File: src/rtl/gps_corr_pkg.sv
// Shared correlator types: signed I/Q sum, the buffered dump entry, and the
// |I|+|Q| magnitude helper used at capture time.
package gps_corr_pkg;

    localparam int SUM_W = 17;
    localparam int SEQ_W = 8;

    typedef logic signed [SUM_W-1:0] corr_sum_t;
    typedef logic        [SUM_W:0]   corr_mag_t;
    typedef logic        [SEQ_W-1:0] corr_seq_t;

    typedef struct packed {
        corr_seq_t seq;
        corr_sum_t i;
        corr_sum_t q;
        corr_mag_t mag;
    } dump_entry_t;

    // One extra bit lets |-2^(SUM_W-1)| and the sum of two maxima fit exactly.
    function automatic corr_mag_t abs_add(input corr_sum_t a, input corr_sum_t b);
        corr_mag_t ext_a;
        corr_mag_t ext_b;
        corr_mag_t mag_a;
        corr_mag_t mag_b;
        ext_a = {a[SUM_W-1], a};
        ext_b = {b[SUM_W-1], b};
        if (a[SUM_W-1]) begin
            mag_a = ~ext_a + {{SUM_W{1'b0}}, 1'b1};
        end else begin
            mag_a = ext_a;
        end
        if (b[SUM_W-1]) begin
            mag_b = ~ext_b + {{SUM_W{1'b0}}, 1'b1};
        end else begin
            mag_b = ext_b;
        end
        return mag_a + mag_b;
    endfunction

endpackage

File: src/rtl/dump_capture_fifo_if.sv
// Valid/ready drain stream carrying one tagged dump entry toward the tracking loop.
interface dump_capture_fifo_if #(
    parameter int SUM_W = 17,
    parameter int SEQ_W = 8
);
    logic                    out_valid;
    logic                    out_ready;
    logic        [SEQ_W-1:0] out_seq;
    logic signed [SUM_W-1:0] out_i;
    logic signed [SUM_W-1:0] out_q;
    logic        [SUM_W:0]   out_mag;

    modport master (
        output out_valid,
        output out_seq,
        output out_i,
        output out_q,
        output out_mag,
        input  out_ready
    );

    modport slave (
        input  out_valid,
        input  out_seq,
        input  out_i,
        input  out_q,
        input  out_mag,
        output out_ready
    );
endinterface

File: src/rtl/dump_capture_fifo_sync_fifo.sv
// Generic single-clock FIFO over any packed type; wrap-bit pointers give level,
// full and empty without a separate counter.
module sync_fifo #(
    parameter type T     = logic [7:0],
    parameter int  DEPTH = 8
) (
    input  logic                     clk,
    input  logic                     rst_n,
    input  logic                     push,
    input  logic                     pop,
    input  T                         din,
    output T                         dout,
    output logic [$clog2(DEPTH):0]   level,
    output logic                     full,
    output logic                     empty
);
    localparam int AW = $clog2(DEPTH);

    T               mem_r [DEPTH];
    logic [AW:0]    wr_ptr_r;
    logic [AW:0]    rd_ptr_r;
    logic           do_push_s;
    logic           do_pop_s;

    assign level = wr_ptr_r - rd_ptr_r;
    assign full  = (level == (AW+1)'(DEPTH));
    assign empty = (wr_ptr_r == rd_ptr_r);

    // A pop frees the slot the same cycle, so a full FIFO still takes a push alongside it.
    assign do_pop_s  = pop & ~empty;
    assign do_push_s = push & (~full | do_pop_s);

    // Pointer registers.
    always_ff @(posedge clk or negedge rst_n) begin
        if (!rst_n) begin
            wr_ptr_r <= '0;
            rd_ptr_r <= '0;
        end else begin
            if (do_push_s) begin
                wr_ptr_r <= wr_ptr_r + {{AW{1'b0}}, 1'b1};
            end
            if (do_pop_s) begin
                rd_ptr_r <= rd_ptr_r + {{AW{1'b0}}, 1'b1};
            end
        end
    end

    // Storage write; contents never matter while empty because dout is masked.
    always_ff @(posedge clk) begin
        if (do_push_s) begin
            mem_r[wr_ptr_r[AW-1:0]] <= din;
        end
    end

    // Head entry, forced to zero when nothing is held.
    always_comb begin
        dout = '0;
        if (empty) begin
            dout = '0;
        end else begin
            dout = mem_r[rd_ptr_r[AW-1:0]];
        end
    end

endmodule

File: src/rtl/dump_capture_fifo.sv
// Captures I/Q sums one cycle after each enabled dump strobe, tags them with a
// sequence number and |I|+|Q|, and buffers them for the valid/ready consumer.
module dump_capture_fifo
    import gps_corr_pkg::*;
#(
    parameter int SUM_W  = gps_corr_pkg::SUM_W,
    parameter int DEPTH  = 8,
    parameter int SEQ_W  = gps_corr_pkg::SEQ_W,
    parameter int DROP_W = 16,
    localparam int LVL_W = $clog2(DEPTH) + 1
) (
    input  logic                    clk,
    input  logic                    rst_n,
    input  logic                    en,
    input  logic                    dump,
    input  logic signed [SUM_W-1:0] sum_i,
    input  logic signed [SUM_W-1:0] sum_q,
    dump_capture_fifo_if.master     out_if,
    output logic [LVL_W-1:0]        level,
    output logic                    overflow,
    output logic [DROP_W-1:0]       drop_cnt,
    input  logic                    ovf_clr
);
    logic              dump_d_r;
    corr_seq_t         seq_r;
    logic              overflow_r;
    logic [DROP_W-1:0] drop_cnt_r;
    logic              push_s;
    logic              pop_s;
    logic              drop_s;
    logic              full_s;
    logic              empty_s;
    dump_entry_t       entry_s;
    dump_entry_t       head_s;

    // Sums settle one cycle after the strobe, so the push happens on the delayed strobe.
    assign push_s = dump_d_r;
    assign pop_s  = out_if.out_valid & out_if.out_ready;
    assign drop_s = push_s & full_s & ~pop_s;

    assign entry_s.seq = seq_r;
    assign entry_s.i   = sum_i;
    assign entry_s.q   = sum_q;
    assign entry_s.mag = abs_add(sum_i, sum_q);

    sync_fifo #(
        .T     (dump_entry_t),
        .DEPTH (DEPTH)
    ) u_fifo (
        .clk   (clk),
        .rst_n (rst_n),
        .push  (push_s),
        .pop   (out_if.out_ready),
        .din   (entry_s),
        .dout  (head_s),
        .level (level),
        .full  (full_s),
        .empty (empty_s)
    );

    assign out_if.out_valid = ~empty_s;
    assign out_if.out_seq   = head_s.seq;
    assign out_if.out_i     = head_s.i;
    assign out_if.out_q     = head_s.q;
    assign out_if.out_mag   = head_s.mag;

    assign overflow = overflow_r;
    assign drop_cnt = drop_cnt_r;

    // Dump strobe delay and sequence tag; a dropped entry does not consume a tag.
    always_ff @(posedge clk or negedge rst_n) begin
        if (!rst_n) begin
            dump_d_r <= 1'b0;
            seq_r    <= '0;
        end else begin
            dump_d_r <= dump & en;
            if (push_s && !drop_s) begin
                seq_r <= seq_r + {{(SEQ_W-1){1'b0}}, 1'b1};
            end
        end
    end

    // Sticky overflow and saturating drop count; a coincident drop outranks the clear.
    always_ff @(posedge clk or negedge rst_n) begin
        if (!rst_n) begin
            overflow_r <= 1'b0;
            drop_cnt_r <= '0;
        end else if (drop_s) begin
            overflow_r <= 1'b1;
            if (ovf_clr) begin
                drop_cnt_r <= {{(DROP_W-1){1'b0}}, 1'b1};
            end else if (!(&drop_cnt_r)) begin
                drop_cnt_r <= drop_cnt_r + {{(DROP_W-1){1'b0}}, 1'b1};
            end else begin
                drop_cnt_r <= drop_cnt_r;
            end
        end else if (ovf_clr) begin
            overflow_r <= 1'b0;
            drop_cnt_r <= '0;
        end else begin
            overflow_r <= overflow_r;
            drop_cnt_r <= drop_cnt_r;
        end
    end

endmodule

File: src/flat_wrapper.sv
// flat-port wrapper written by rule: the top's interface ports become plain ports
module dump_capture_fifo_flat import gps_corr_pkg::*;
#(
    parameter int SUM_W  = gps_corr_pkg::SUM_W,
    parameter int DEPTH  = 8,
    parameter int SEQ_W  = gps_corr_pkg::SEQ_W,
    parameter int DROP_W = 16,
    localparam int LVL_W = $clog2(DEPTH) + 1
)
  (clk, rst_n, en, dump, sum_i, sum_q, level, overflow, drop_cnt, ovf_clr, out_if_out_valid, out_if_out_seq, out_if_out_i, out_if_out_q, out_if_out_mag, out_if_out_ready);
  dump_capture_fifo_if #(.SUM_W(SUM_W), .SEQ_W(SEQ_W)) out_if_i ();
  input  logic clk;
  input  logic rst_n;
  input  logic en;
  input  logic dump;
  input  logic signed [SUM_W-1:0] sum_i;
  input  logic signed [SUM_W-1:0] sum_q;
  output logic [LVL_W-1:0] level;
  output logic overflow;
  output logic [DROP_W-1:0] drop_cnt;
  input  logic ovf_clr;
  output wire logic [$bits(out_if_i.out_valid)-1:0] out_if_out_valid;
  output wire logic [$bits(out_if_i.out_seq)-1:0] out_if_out_seq;
  output wire logic [$bits(out_if_i.out_i)-1:0] out_if_out_i;
  output wire logic [$bits(out_if_i.out_q)-1:0] out_if_out_q;
  output wire logic [$bits(out_if_i.out_mag)-1:0] out_if_out_mag;
  input wire logic [$bits(out_if_i.out_ready)-1:0] out_if_out_ready;
  assign out_if_out_valid = out_if_i.out_valid;
  assign out_if_out_seq = out_if_i.out_seq;
  assign out_if_out_i = out_if_i.out_i;
  assign out_if_out_q = out_if_i.out_q;
  assign out_if_out_mag = out_if_i.out_mag;
  assign out_if_i.out_ready = out_if_out_ready;
  dump_capture_fifo #(.SUM_W(SUM_W), .DEPTH(DEPTH), .SEQ_W(SEQ_W), .DROP_W(DROP_W)) u_core (.clk(clk), .rst_n(rst_n), .en(en), .dump(dump), .sum_i(sum_i), .sum_q(sum_q), .out_if(out_if_i), .level(level), .overflow(overflow), .drop_cnt(drop_cnt), .ovf_clr(ovf_clr));
endmodule
File: config.mk
export PLATFORM = ihp-sg13g2
export DESIGN_NAME = dump_capture_fifo_flat
export DESIGN_NICKNAME = d
export VERILOG_FILES = /design/src/rtl/gps_corr_pkg.sv /design/src/rtl/dump_capture_fifo_if.sv /design/src/rtl/dump_capture_fifo_sync_fifo.sv /design/src/rtl/dump_capture_fifo.sv /design/src/flat_wrapper.sv
export SDC_FILE = /design/constraint.sdc
export NUM_CORES = 1
export LEC_CHECK = 0
export BUFFER_PORTS_ARGS = -buffer_cell sg13g2_buf_4
export CAP_MARGIN = 25
export CORE_ASPECT_RATIO = 0.9
export CORE_MARGIN = 24
export CORE_UTILIZATION = 40
export CTS_CLUSTER_DIAMETER = 80
export DETAILED_ROUTE_END_ITERATION = 10
export PLACE_DENSITY_LB_ADDON = 0.2
export SLEW_MARGIN = 20
export SYNTH_ARGS = -nofsm -noshare
export SYNTH_HDL_FRONTEND = slang
export SYNTH_HIERARCHICAL = 1
export SYNTH_SLANG_ARGS = --single-unit
File: constraint.sdc
create_clock -name clk -period 5.55 [get_ports clk]
set_input_delay 0.555 -clock clk [delete_from_list [all_inputs] [get_ports clk]]
set_output_delay 0.555 -clock clk [all_outputs]
set_load 0.01 [all_outputs]
Word level (Yosys, flattened, before mapping) --
Memories as Yosys holds them, arrays and structs flattened. Index checks and enable logic that the tools add are counted.
Storage, ports and cells: RAM bits 480, logic and storage cells 45, input bits 40, register bits 34, memories 1, output and inout port bits 82
Operators by class: bitwise logic cells 11, equality and inequality tests 3, multiplexer cells 11, $add $sub $neg 8, reduce and logical (&&, ||, !) cells 5
Memory list:
- u_core.u_fifo.mem_r | words 8, width 60, rd ports 1, clocked after Yosys merged registers in 0, write ports 1, RTL line dump_capture_fifo_sync_fifo.sv:19 | T mem_r [DEPTH];
Operators by type and width (count):
- 16-bit 2-to-1 mux | 4
- 60-bit 2-to-1 mux | 1
- 18-bit by 1-bit adder with 18-bit output, second input constant | 2
- 18-bit 2-to-1 mux | 2
- 18-bit inverter | 2
- 18-bit adder | 1
- 16-bit by 1-bit adder with 16-bit output, second input constant | 1
- 16-bit AND reduction | 1
- 4-bit by 1-bit adder with 4-bit output, second input constant | 2
- 8-bit by 1-bit adder with 8-bit output, second input constant | 1
- 1-bit AND | 5
- 4-bit equality test | 1
- 4-bit equality test, second input constant | 1
- 1-bit 2-to-1 mux | 4
- 4-bit subtractor | 1
- 1-bit inverter | 3
- 2-bit inequality test, second input constant | 1
- 2-bit AND reduction | 1
- 2-bit nonzero test | 1
- 1-bit logical AND | 1
- 1-bit zero test | 1
- 1-bit bitwise OR | 1

Logic depth before layout (Yosys ltp) --
Gate-level depths: netlist of the first run.
depth after elaboration 7, depth in mapped cells 19, mapped depth without buffers 13

Cells and area by module --
The synthesis of the first run kept the hierarchy.
Modules (own cells, without submodules):
- sync_fifo | area an instance 42961.4 um^2, seq. area each 23906.5 um^2, times used 1, cells each 1506
- dump_capture_fifo | area an instance 5372.0 um^2, seq. area each 1273.7 um^2, times used 1, cells each 419

Worst setup path before layout of the first run --
No wires, ideal clock.
path type input -> register, from input port sum_i[1], to memory u_core/u_fifo/mem_r[3][15] in the netlist's numbering, slack 2869 ps, arrival 2563 ps, path buffers 3, cell stages on the path 14, setup time 118 ps, data required time 5432 ps, cells stage by stage buf_4 or4_1 buf_4 or3_1 a221oi_1 a22oi_1 and2_1 a221oi_1 a22oi_1 nor4_2 mux2_2 nand2_2 buf_1 mux2_1
RTL lines:
- start, declared | RTL line flat_wrapper.sv:16 | input logic signed [SUM_W-1:0] sum_i;
- end, declared | RTL line dump_capture_fifo_sync_fifo.sv:19

Final worst setup path of the first run --
from register u_core.u_fifo.rd_ptr_r[0], to output port out_if_out_q[14]
On the way: word-level cells in the longest chain between the ends 2, elaborated cells between the ends (all ways) 3, classes of those cells eq/ne (1); mux (1); memory (1)
RTL lines:
- start, declared | RTL line dump_capture_fifo_sync_fifo.sv:21 | logic [AW:0] rd_ptr_r;
- start signal, assigned | RTL line dump_capture_fifo_sync_fifo.sv:43 | rd_ptr_r <= rd_ptr_r + {{AW{1'b0}}, 1'b1};
- memory 8 x 60 bit / 4-bit equality test (equally long branches)
- 60-bit 2-to-1 mux * | RTL line dump_capture_fifo_sync_fifo.sv:58 | if (empty) begin
- end, declared | RTL line flat_wrapper.sv:25 | output wire logic [$bits(out_if_i.out_q)-1:0] out_if_out_q;
Every way passes the cells marked *; elsewhere a longest branch is shown, timed or not.

==> flow_metrics.env, run 1 <==
export IMPL_fillCellCount=6574
export IMPL_clkTransAtPathRegs_ns=0.02
export IMPL_die_width_um=414
export IMPL_drt_iter0_drc=583
export IMPL_criticalPathCategory="register to output port"
export IMPL_gr_total_overflow=0
export IMPL_total_power_mw=16.5
export IMPL_fmax_ghz=0.281
export IMPL_yosys_warnings=5
export IMPL_skew_ns=0.0134
export IMPL_dr_pass1_iters=4
export IMPL_cap_violations=0
export IMPL_fp_dieH_um=378
export IMPL_grt_pass1_wl_um=133000
export IMPL_clock_sinks=514
export IMPL_dp_hpwl_um=67000
export IMPL_ctsHoldBuffers=0
export IMPL_synth_area_top_cells="dfrbpq_1, mux2_1, mux4_1"
export IMPL_status="complete, but fails checks"
export IMPL_antenna_left=0
export IMPL_wire_per_inst_um=33.7
export IMPL_drv_fanout=1
export IMPL_p_leak_nw=4360
export IMPL_start_kind="register"
export IMPL_fin_nets=2660
export IMPL_rsz0062_at_grt="false"
export IMPL_clk_latency_ns=0.35
export IMPL_ys_ff_latch=514
export IMPL_worstSetupEndpointType="output port"
export IMPL_vdd_drop_max_v=0.00733
export IMPL_finalHoldViolCount=0
export IMPL_start_util_pct=40.6
export IMPL_ctsResizeCount=0
export IMPL_use_metal4_pct=0.115
export IMPL_drive_gt1_share_pct=9.40
export IMPL_design_die_area_mm2=0.157
export IMPL_place_congestion=0.496
export IMPL_grt_metal2_usage_pct=17.1
export IMPL_synthCells=1925
export IMPL_cts_buffers=84
export IMPL_ys_types=42
export IMPL_ys_seq_area_share_pct=52.1
export IMPL_grt_use_metal3_pct=12.6
export IMPL_antenna_found_initial=0
export IMPL_yosysTopAreaCellShare_pct=52.1
export IMPL_grt_pass1_vias=17600
export IMPL_worstHoldPathType="register to register"
export IMPL_route_detailed_drc=0
export IMPL_coreArea_mm2=0.119
export IMPL_syn_mean_instance_area_um2=25.1
export IMPL_htreeDepth=4
export IMPL_powerDensity_mw_per_mm2=296
export IMPL_cp_data_arrival_time_ns=3.00
export IMPL_fin_crit_sh_pct=64.0
export IMPL_tns_ns=0
export IMPL_gr_max_usage_layer="Metal2"
export IMPL_ios=122
export IMPL_period_needed_ns=3.55
export IMPL_root_buffer="buf_16"
export IMPL_post_cts_setup_buffers=0
export IMPL_diodes=0
export IMPL_setup_viol=0
export IMPL_crit_fanout=8
export IMPL_tapCellCount=0
export IMPL_wl_um=88900
export IMPL_cts_tree="done"
export IMPL_cp_required_ns=4.99
export IMPL_synth_top_cell_by_area="dfrbpq_1"
export IMPL_max_slew_margin_rel_pct=71.6
export IMPL_grt_max_degree=17
export IMPL_vias_per_cell=5.96
export IMPL_clockBufferDepth=3
export IMPL_worstMarginPinSlew_ns=0.711
export IMPL_grt_use_total_pct=7.36
export IMPL_violations="fanout limit"
export IMPL_postLayoutCoreUtil_pct=46.9
export IMPL_vias=15700
export IMPL_final_max_slew_viol_count=0
export IMPL_synth_cell_area_mm2=0.0483
export IMPL_areaGrowthSynthToFinish_pct=15.5
export IMPL_portBuffers=121
export IMPL_placementRows=86
==> Yosys cell counts <==
cell        n
a22oi_1    11
or3_2       1
nand2b_1    6
nand2_1    51
nor3_2      1
xnor2_1    53
nand4_1     8
nand3_1    23
nor4_1      3
nor4_2      3
inv_1      17
or2_2       2
nand3b_1    3
nor2b_2     1
and2_1     12
nand2_2     2
nor2_1    109
buf_16     50
buf_1     101
buf_4      11
or4_1       3
mux2_1    483
nor2b_1    82
o21ai_1    47
and4_2      1
tiehi       1
or2_1       7
mux4_1    120
mux2_2      2
xor2_1     36
and3_1      2
buf_2      14
nor3_1      7
or4_2       1
a21oi_1    78
a221oi_1   11
dfrbpq_1  514
buf_8      22
and4_1      3
a21o_1      7
a21oi_2     8
or3_1       8
==> cell families (layout without fill, tap and decap cells) <==
logic type                Yosys count  count (layout)  share of synthesized area, %
other                               1             480                        0.0150
AOI/OAI and AO/OA                 162             162                          3.35
and+or+nand+nor                   339             339                          6.13
xor gates and xnor gates           89              89                          2.67
DFF                               514             514                          52.1
muxes                             605             605                          27.7
buffers and inverters             215             448                          8.07
==> power breakdown <==
| part | total (mW) | switching (mW) | internal, mW |
|---|---|---|---|
| Sequential | 7.86 | 0.585 | 7.28 |
| Combinational | 4.82 | 1.95 | 2.86 |
| Clock | 3.83 | 1.20 | 2.63 |
==> layout make-up <==
class                   instances  area, µm²  area share [%]
flip-flops and latches        514      25200            45.1
clock buffers                 101       4560            8.17
tie cells                     480       3480            6.24
clock inverters                 2       12.7          0.0227
multi-input cells            1195      19200            34.5
inverters                      17       92.5           0.166
repair buffers                328       3260            5.85
==> critical path, stage by stage (launching register included) <==
cell and delay (ns):
dfrbpq_1 0.27, buf_1 0.29, buf_1 0.39, buf_1 0.42, buf_1 0.33, buf_1 0.33, mux4_1 0.31, nor2b_1 0.08
a21oi_1 0.09, nor2_1 0.05, buf_4 0.08
==> routing by layer <==
metal / up-vias / routed length (µm)
Metal1: 8321 / -
Metal2: 7241 / 46300
Metal3: 144 / 41700
Metal4: 0 / 925
Metal5: - / 0
==> through the flow <==
stage	instance area (µm²)	hold slack, ns	cells	setup WS, ns
3_5_place_dp	51300	0.284	2534	2.30
6_report	55800	0.289	2637	2.00
3_3_place_gp	51300	0.281	2534	2.33
2_1_floorplan	51800	0.258	2404	2.87
4_1_cts	55800	0.291	2637	1.87
5_1_grt	55800	0.290	2637	1.74
==> layout by cell type, fill, tap and decap left out, drive strengths merged, types with 11 or more instances in the layout <==
| master | instances |
|---|---|
| buf | 429 |
| nand2 | 53 |
| tiehi | 480 |
| nor2b | 83 |
| dfrbpq | 514 |
| a22oi | 11 |
| mux4 | 120 |
| xor2 | 36 |
| xnor2 | 53 |
| a21oi | 86 |
| inv | 19 |
| o21ai | 47 |
| nand3 | 23 |
| and2 | 12 |
| nor2 | 109 |
| a221oi | 11 |
| mux2 | 485 |
==> flip-flops by register name, summed over array words and instances (netlist names) <==
register / cells
u_core/drop_cnt: 16
u_core/overflow: 1
u_core/seq_r: 8
u_core/u_fifo/wr_ptr_r: 4
u_core/u_fifo/rd_ptr_r: 4
u_core/dump_d_r: 1
u_core/u_fifo/mem_r: 480
==> path summary, 6_finish.rpt <==
check	end	cells after the start	slack, ns	start
setup / recovery	out_if_out_q[14]	10	2.00	u_core/u_fifo/rd_ptr_r[0]
hold / removal	u_core/seq_r[7]	1	0.29	u_core/seq_r[7]
setup reg to reg	u_core/u_fifo/mem_r[3][30]	8	2.91	u_core/u_fifo/rd_ptr_r[1]
hold reg to reg	u_core/seq_r[7]	1	0.29	u_core/seq_r[7]
max in group asynchronous	u_core/u_fifo/rd_ptr_r[0]	3	4.57	rst_n
min in group asynchronous	u_core/drop_cnt[5]	1	0.41	rst_n
Power figures use the tool's default switching activity.
==> run 2, diff against run 1 <==
clock period = 3.35 ns   (was 5.55 ns; I/O delays follow)
==> flow_metrics.env, run 2 (same netlist as run 1, synthesis figures left out) <==
export IMPL_status="complete, but fails checks"
export IMPL_violations="fanout limit"
export IMPL_skew_ns=0.00841
export IMPL_clkTransAtPathRegs_ns=0.02
export IMPL_wire_per_inst_um=33.7
export IMPL_grt_pass1_vias=17400
export IMPL_layout_cell_area_non_filler_mm2=0.0559
export IMPL_powerDensity_mw_per_mm2=487
export IMPL_die_width_um=414
export IMPL_max_slew_margin_rel_pct=65.2
export IMPL_vias_per_cell=5.95
export IMPL_placed_area_mm2=0.0514
export IMPL_cp_slowest_stage_delay_ns=0.44
export IMPL_vias=15700
export IMPL_worst_path_dominant_cell_family="buffers and inverters"
export IMPL_cp_num_buf_inv=4
export IMPL_worstMarginPinSlew_ns=0.873
export IMPL_rrSetupSlack_ns=1.09
export IMPL_fin_nets=2668
export IMPL_portBuffers=121
export IMPL_clock_sinks=514
export IMPL_antenna_found_initial=0
export IMPL_fin_crit_sh_pct=80.3
export IMPL_tns_ns=0
export IMPL_crit_chain="buf_2, buf_1, buf_1, mux4_1, nor2b_1, a21oi_1, nor2_1, buf_4"
export IMPL_crit_path_frequent_cell="buf_1"
export IMPL_reg2reg_depth=8
export IMPL_place_ws_ns=0.420
export IMPL_clockBufferDepth=3
export IMPL_vdd_drop_max_v=0.0117
export IMPL_place_congestion=0.493
export IMPL_cts_tree="done"
export IMPL_drv_fanout=1
export IMPL_layout_common_cells="dfrbpq_1, mux2_1, tiehi"
export IMPL_ctsResizeCount=0
export IMPL_r2r_start="u_core/u_fifo/rd_ptr_r[1]"
export IMPL_dr_pass1_iters=6
export IMPL_areaGrowthSynthToFinish_pct=15.6
export IMPL_drive_gt1_share_pct=10.0
export IMPL_cp_required_ns=3.01
export IMPL_fin_ws_ns=0.661
export IMPL_grt_pass1_wl_um=134000
export IMPL_cap_violations=0
export IMPL_start_util_pct=40.6
export IMPL_htreeDepth=4
export IMPL_start_kind="register"
export IMPL_r2r_end="u_core/u_fifo/mem_r[2][28]"
export IMPL_placementRows=86
export IMPL_coreArea_mm2=0.119
export IMPL_root_buffer="buf_16"
export IMPL_fp_dieH_um=378
export IMPL_worstSetupEndpointType="output port"
export IMPL_drt_iter0_drc=636
export IMPL_finalHoldViolCount=0
export IMPL_rsz0062_at_grt="false"
export IMPL_setup_viol=0
export IMPL_largest_reg_flops=480
export IMPL_route_detailed_drc=0
export IMPL_cp_data_arrival_time_ns=2.35
export IMPL_ios=122
export IMPL_ctsHoldBuffers=0
export IMPL_final_common_cell="dfrbpq_1"
export IMPL_dp_hpwl_um=67400
export IMPL_diodes=0
export IMPL_cts_buffers=83
export IMPL_postLayoutCoreUtil_pct=46.9
export IMPL_clk_latency_ns=0.33
export IMPL_final_max_slew_viol_count=0
export IMPL_period_needed_ns=2.69
export IMPL_slowest_stage="buf_1"
export IMPL_worstHoldPathType="input pin to asynchronous set/reset pin"
export IMPL_p_leak_nw=4360
export IMPL_antenna_left=0
export IMPL_gr_total_overflow=0
export IMPL_post_cts_setup_buffers=0
export IMPL_tapCellCount=0
export IMPL_design_die_area_mm2=0.157
export IMPL_crit_fanout=8
export IMPL_grt_max_degree=17
export IMPL_fmax_ghz=0.372
export IMPL_criticalPathCategory="register to output port"
export IMPL_wl_um=89100
export IMPL_grt_use_total_pct=7.41
## run 2: changes by cell type in the layout (fill, tap and decap cells not counted), sizes merged
cell	before	now
buf	429	435
inv	19	21
## run 2: report_power, final
part           internal, mW  total, mW  switching, mW
combinational          4.76       7.97           3.21
sequential             12.1       13.0          0.967
clock                  4.25       6.23           1.98
## run 2: per-layer routing
metal | part of all wire [%] | routed length (µm) | vias up | GRT usage, %
Metal1 | - | - | 8346 | -
Metal2 | 52 | 45900 | 7223 | 17.5
Metal3 | 47 | 41400 | 156 | 12.5
Metal4 | 1.8 | 1630 | 4 | 0.0481
Metal5 | 0.099 | 88 | - | 0
## run 2: layout make-up
class,count,area (µm²)
clock buffers,98,4450
clock inverters,4,30.8
fillers,6522,63200
inverters,17,92.5
multi-input cells,1195,19200
flip-flops and latches,514,25200
tie cells,480,3480
repair buffers,337,3420
## run 2: how the worst max path moves through the flow
stage                                 endpoint  depth (start not counted)                      start  slack [ns]
floorplan           u_core/u_fifo/mem_r[3][15]                         14                   sum_i[1]        0.89
global placement    u_core/u_fifo/mem_r[3][14]                         12                   sum_i[1]        0.45
detailed placement  u_core/u_fifo/mem_r[6][14]                         12                   sum_q[0]        0.42
CTS                           out_if_out_q[13]                          8  u_core/u_fifo/rd_ptr_r[0]        0.55
global route                  out_if_out_q[16]                          9  u_core/u_fifo/rd_ptr_r[2]        0.43
finish                        out_if_out_q[13]                          8  u_core/u_fifo/rd_ptr_r[0]        0.66
## run 2: per-stage QoR
stage          hold slack [ns]  std cells  power (mW)
3_5_place_dp             0.282       2543        21.2
4_1_cts                 0.0943       2645        27.5
2_1_floorplan            0.258       2404        18.8
3_3_place_gp             0.280       2543        21.1
5_1_grt                 0.0669       2645        28.5
6_report                 0.169       2645        27.2
==> run 3, diff against run 2 <==
clock period = 2.52 ns   (was 3.35 ns; I/O delays follow)
==> flow_metrics.env, run 3 (same netlist as run 1, synthesis figures left out) <==
export IMPL_grt_use_total_pct=7.51
export IMPL_grt_max_degree=17
export IMPL_clockBufferDepth=3
export IMPL_period_needed_ns=2.27
export IMPL_slowest_stage="buf_1"
export IMPL_portBuffers=121
export IMPL_fmax_ghz=0.441
export IMPL_worstHoldPathType="input pin to asynchronous set/reset pin"
export IMPL_antenna_left=0
export IMPL_fin_nets=2744
export IMPL_wire_per_inst_um=33.1
export IMPL_regArea_mm2=0.0252
export IMPL_wl_um=90000
export IMPL_cap_violations=0
export IMPL_largest_reg_flops=480
export IMPL_design_die_area_mm2=0.157
export IMPL_final_max_slew_viol_count=0
export IMPL_violations="fanout limit"
export IMPL_fp_dieH_um=378
export IMPL_layout_common_cells="dfrbpq_1, mux2_1, tiehi"
export IMPL_wl_metal2_um=47600
export IMPL_gr_total_overflow=0
export IMPL_areaGrowthSynthToFinish_pct=17.4
export IMPL_ios=122
export IMPL_postLayoutCoreUtil_pct=47.6
export IMPL_coreArea_mm2=0.119
export IMPL_vias=16100
export IMPL_total_power_mw=36.5
export IMPL_clk_latency_ns=0.34
export IMPL_p_leak_nw=4320
export IMPL_drt_iter0_drc=632
export IMPL_cp_required_ns=2.27
export IMPL_multiInputGateArea_mm2=0.0192
export IMPL_criticalPathCategory="register to output port"
export IMPL_htreeDepth=4
export IMPL_cp_slowest_stage_delay_ns=0.38
export IMPL_clock_sinks=514
export IMPL_start_kind="register"
export IMPL_antenna_found_initial=0
export IMPL_rsz0062_at_grt="false"
export IMPL_drive_gt1_share_pct=11.3
export IMPL_dr_pass1_iters=5
export IMPL_r2r_start="u_core/u_fifo/rd_ptr_r[2]"
export IMPL_final_common_cell="dfrbpq_1"
export IMPL_clkTransAtPathRegs_ns=0.02
export IMPL_reg2reg_depth=14
export IMPL_worstMarginPinSlew_ns=0.476
export IMPL_vdd_drop_max_v=0.00843
export IMPL_rrSetupSlack_ns=0.31
export IMPL_r2r_end="u_core/drop_cnt[11]"
export IMPL_tapCellCount=0
export IMPL_grt_pass1_vias=17800
export IMPL_grt_pass1_wl_um=136000
export IMPL_finalHoldViolCount=0
export IMPL_placementRows=86
export IMPL_die_width_um=414
export IMPL_cts_buffers=84
export IMPL_route_detailed_drc=0
export IMPL_skew_ns=0.00936
export IMPL_cts_tree="done"
export IMPL_diodes=0
export IMPL_crit_path_end="out_if_out_seq[2]"
export IMPL_crit_fanout=7
export IMPL_place_congestion=0.494
export IMPL_status="complete, but fails checks"
export IMPL_dp_hpwl_um=68300
export IMPL_cp_data_arrival_time_ns=2.02
export IMPL_vias_per_cell=5.91
export IMPL_startpoint="u_core/u_fifo/rd_ptr_r[0]"
export IMPL_wl_metal4_um=863
export IMPL_worstSetupEndpointType="output port"
export IMPL_setup_viol=0
export IMPL_start_util_pct=40.6
export IMPL_crit_chain="buf_1, buf_1, mux4_1, nor2b_1, a21oi_1, nor2_1, buf_4"
export IMPL_powerDensity_mw_per_mm2=644
export IMPL_max_slew_margin_rel_pct=81.0
export IMPL_crit_path_frequent_cell="buf_1"
export IMPL_root_buffer="buf_16"
export IMPL_wl_metal3_um=41600
export IMPL_drv_fanout=1
export IMPL_fillCellCount=6535
export IMPL_fin_crit_sh_pct=90.0
==> run 3: layout make-up <==
type                       count  share of cell area, %
inverter                      17                  0.166
sequential                   514                   44.4
multi-input combinational   1195                   33.9
clock inverter                 3                 0.0416
timing repair buffer         412                   7.37
clock buffer                 100                   7.96
tie                          480                   6.14
==> run 3: stage by stage <==
stage | TNS (ns) | hold slack, ns | setup WS (ns) | std cells | instance area, µm²
floorplan | 0 | 0.258 | 0.142 | 2404 | 51800
global placement | 0 | 0.281 | 0.00304 | 2615 | 52100
detailed placement | -0.108 | 0.286 | -0.0155 | 2615 | 52100
CTS | 0 | 0.0137 | 0.0427 | 2720 | 56700
global route | 0 | 0.0251 | 0.00945 | 2721 | 56700
finish | 0 | 0.114 | 0.252 | 2721 | 56700
==> run 3: worst min path at each step <==
stage | from | endpoint | slack [ns] | cells past startpoint
floorplan | u_core/seq_r[7] | u_core/seq_r[7] | 0.26 | 1
global placement | u_core/seq_r[3] | u_core/seq_r[3] | 0.28 | 1
detailed placement | u_core/seq_r[1] | u_core/seq_r[1] | 0.29 | 1
CTS | ovf_clr | u_core/overflow | 0.01 | 2
global route | rst_n | u_core/drop_cnt[0] | 0.03 | 1
finish | rst_n | u_core/u_fifo/rd_ptr_r[2] | 0.11 | 1
==> run 3: timing repair <==
action,CTS,global route
endpoints found under the setup margin,18,30
hold endpoints to repair,1,1
pin swaps,0,0
resized for setup,7,7
gates cloned,0,0
setup buffers,0,0
hold buffers,2,1
==> run 3: where the power goes <==
part	internal, mW	switching [mW]
logic	6.45	4.36
clock network	5.73	2.67
registers	16.0	1.28
total	28.2	8.31
==> run 3: layer usage <==
layer	part of all wire, %	vias up	track usage, %
Metal2	53	7434	17.8
Metal3	46	145	12.7
Metal4	0.96	0	0
Metal1	-	8492	-
Metal5	0	-	0
==> run 3: critical path: cells and delay by family, from the launching register on <==
| kind | cells | cell delay [ns] |
|---|---|---|
| buffers and inverters | 3 | 0.73 |
| muxes | 1 | 0.32 |
| DFF | 1 | 0.30 |
| and+or+nand+nor | 2 | 0.16 |
| AOI/OAI and AO/OA | 1 | 0.16 |
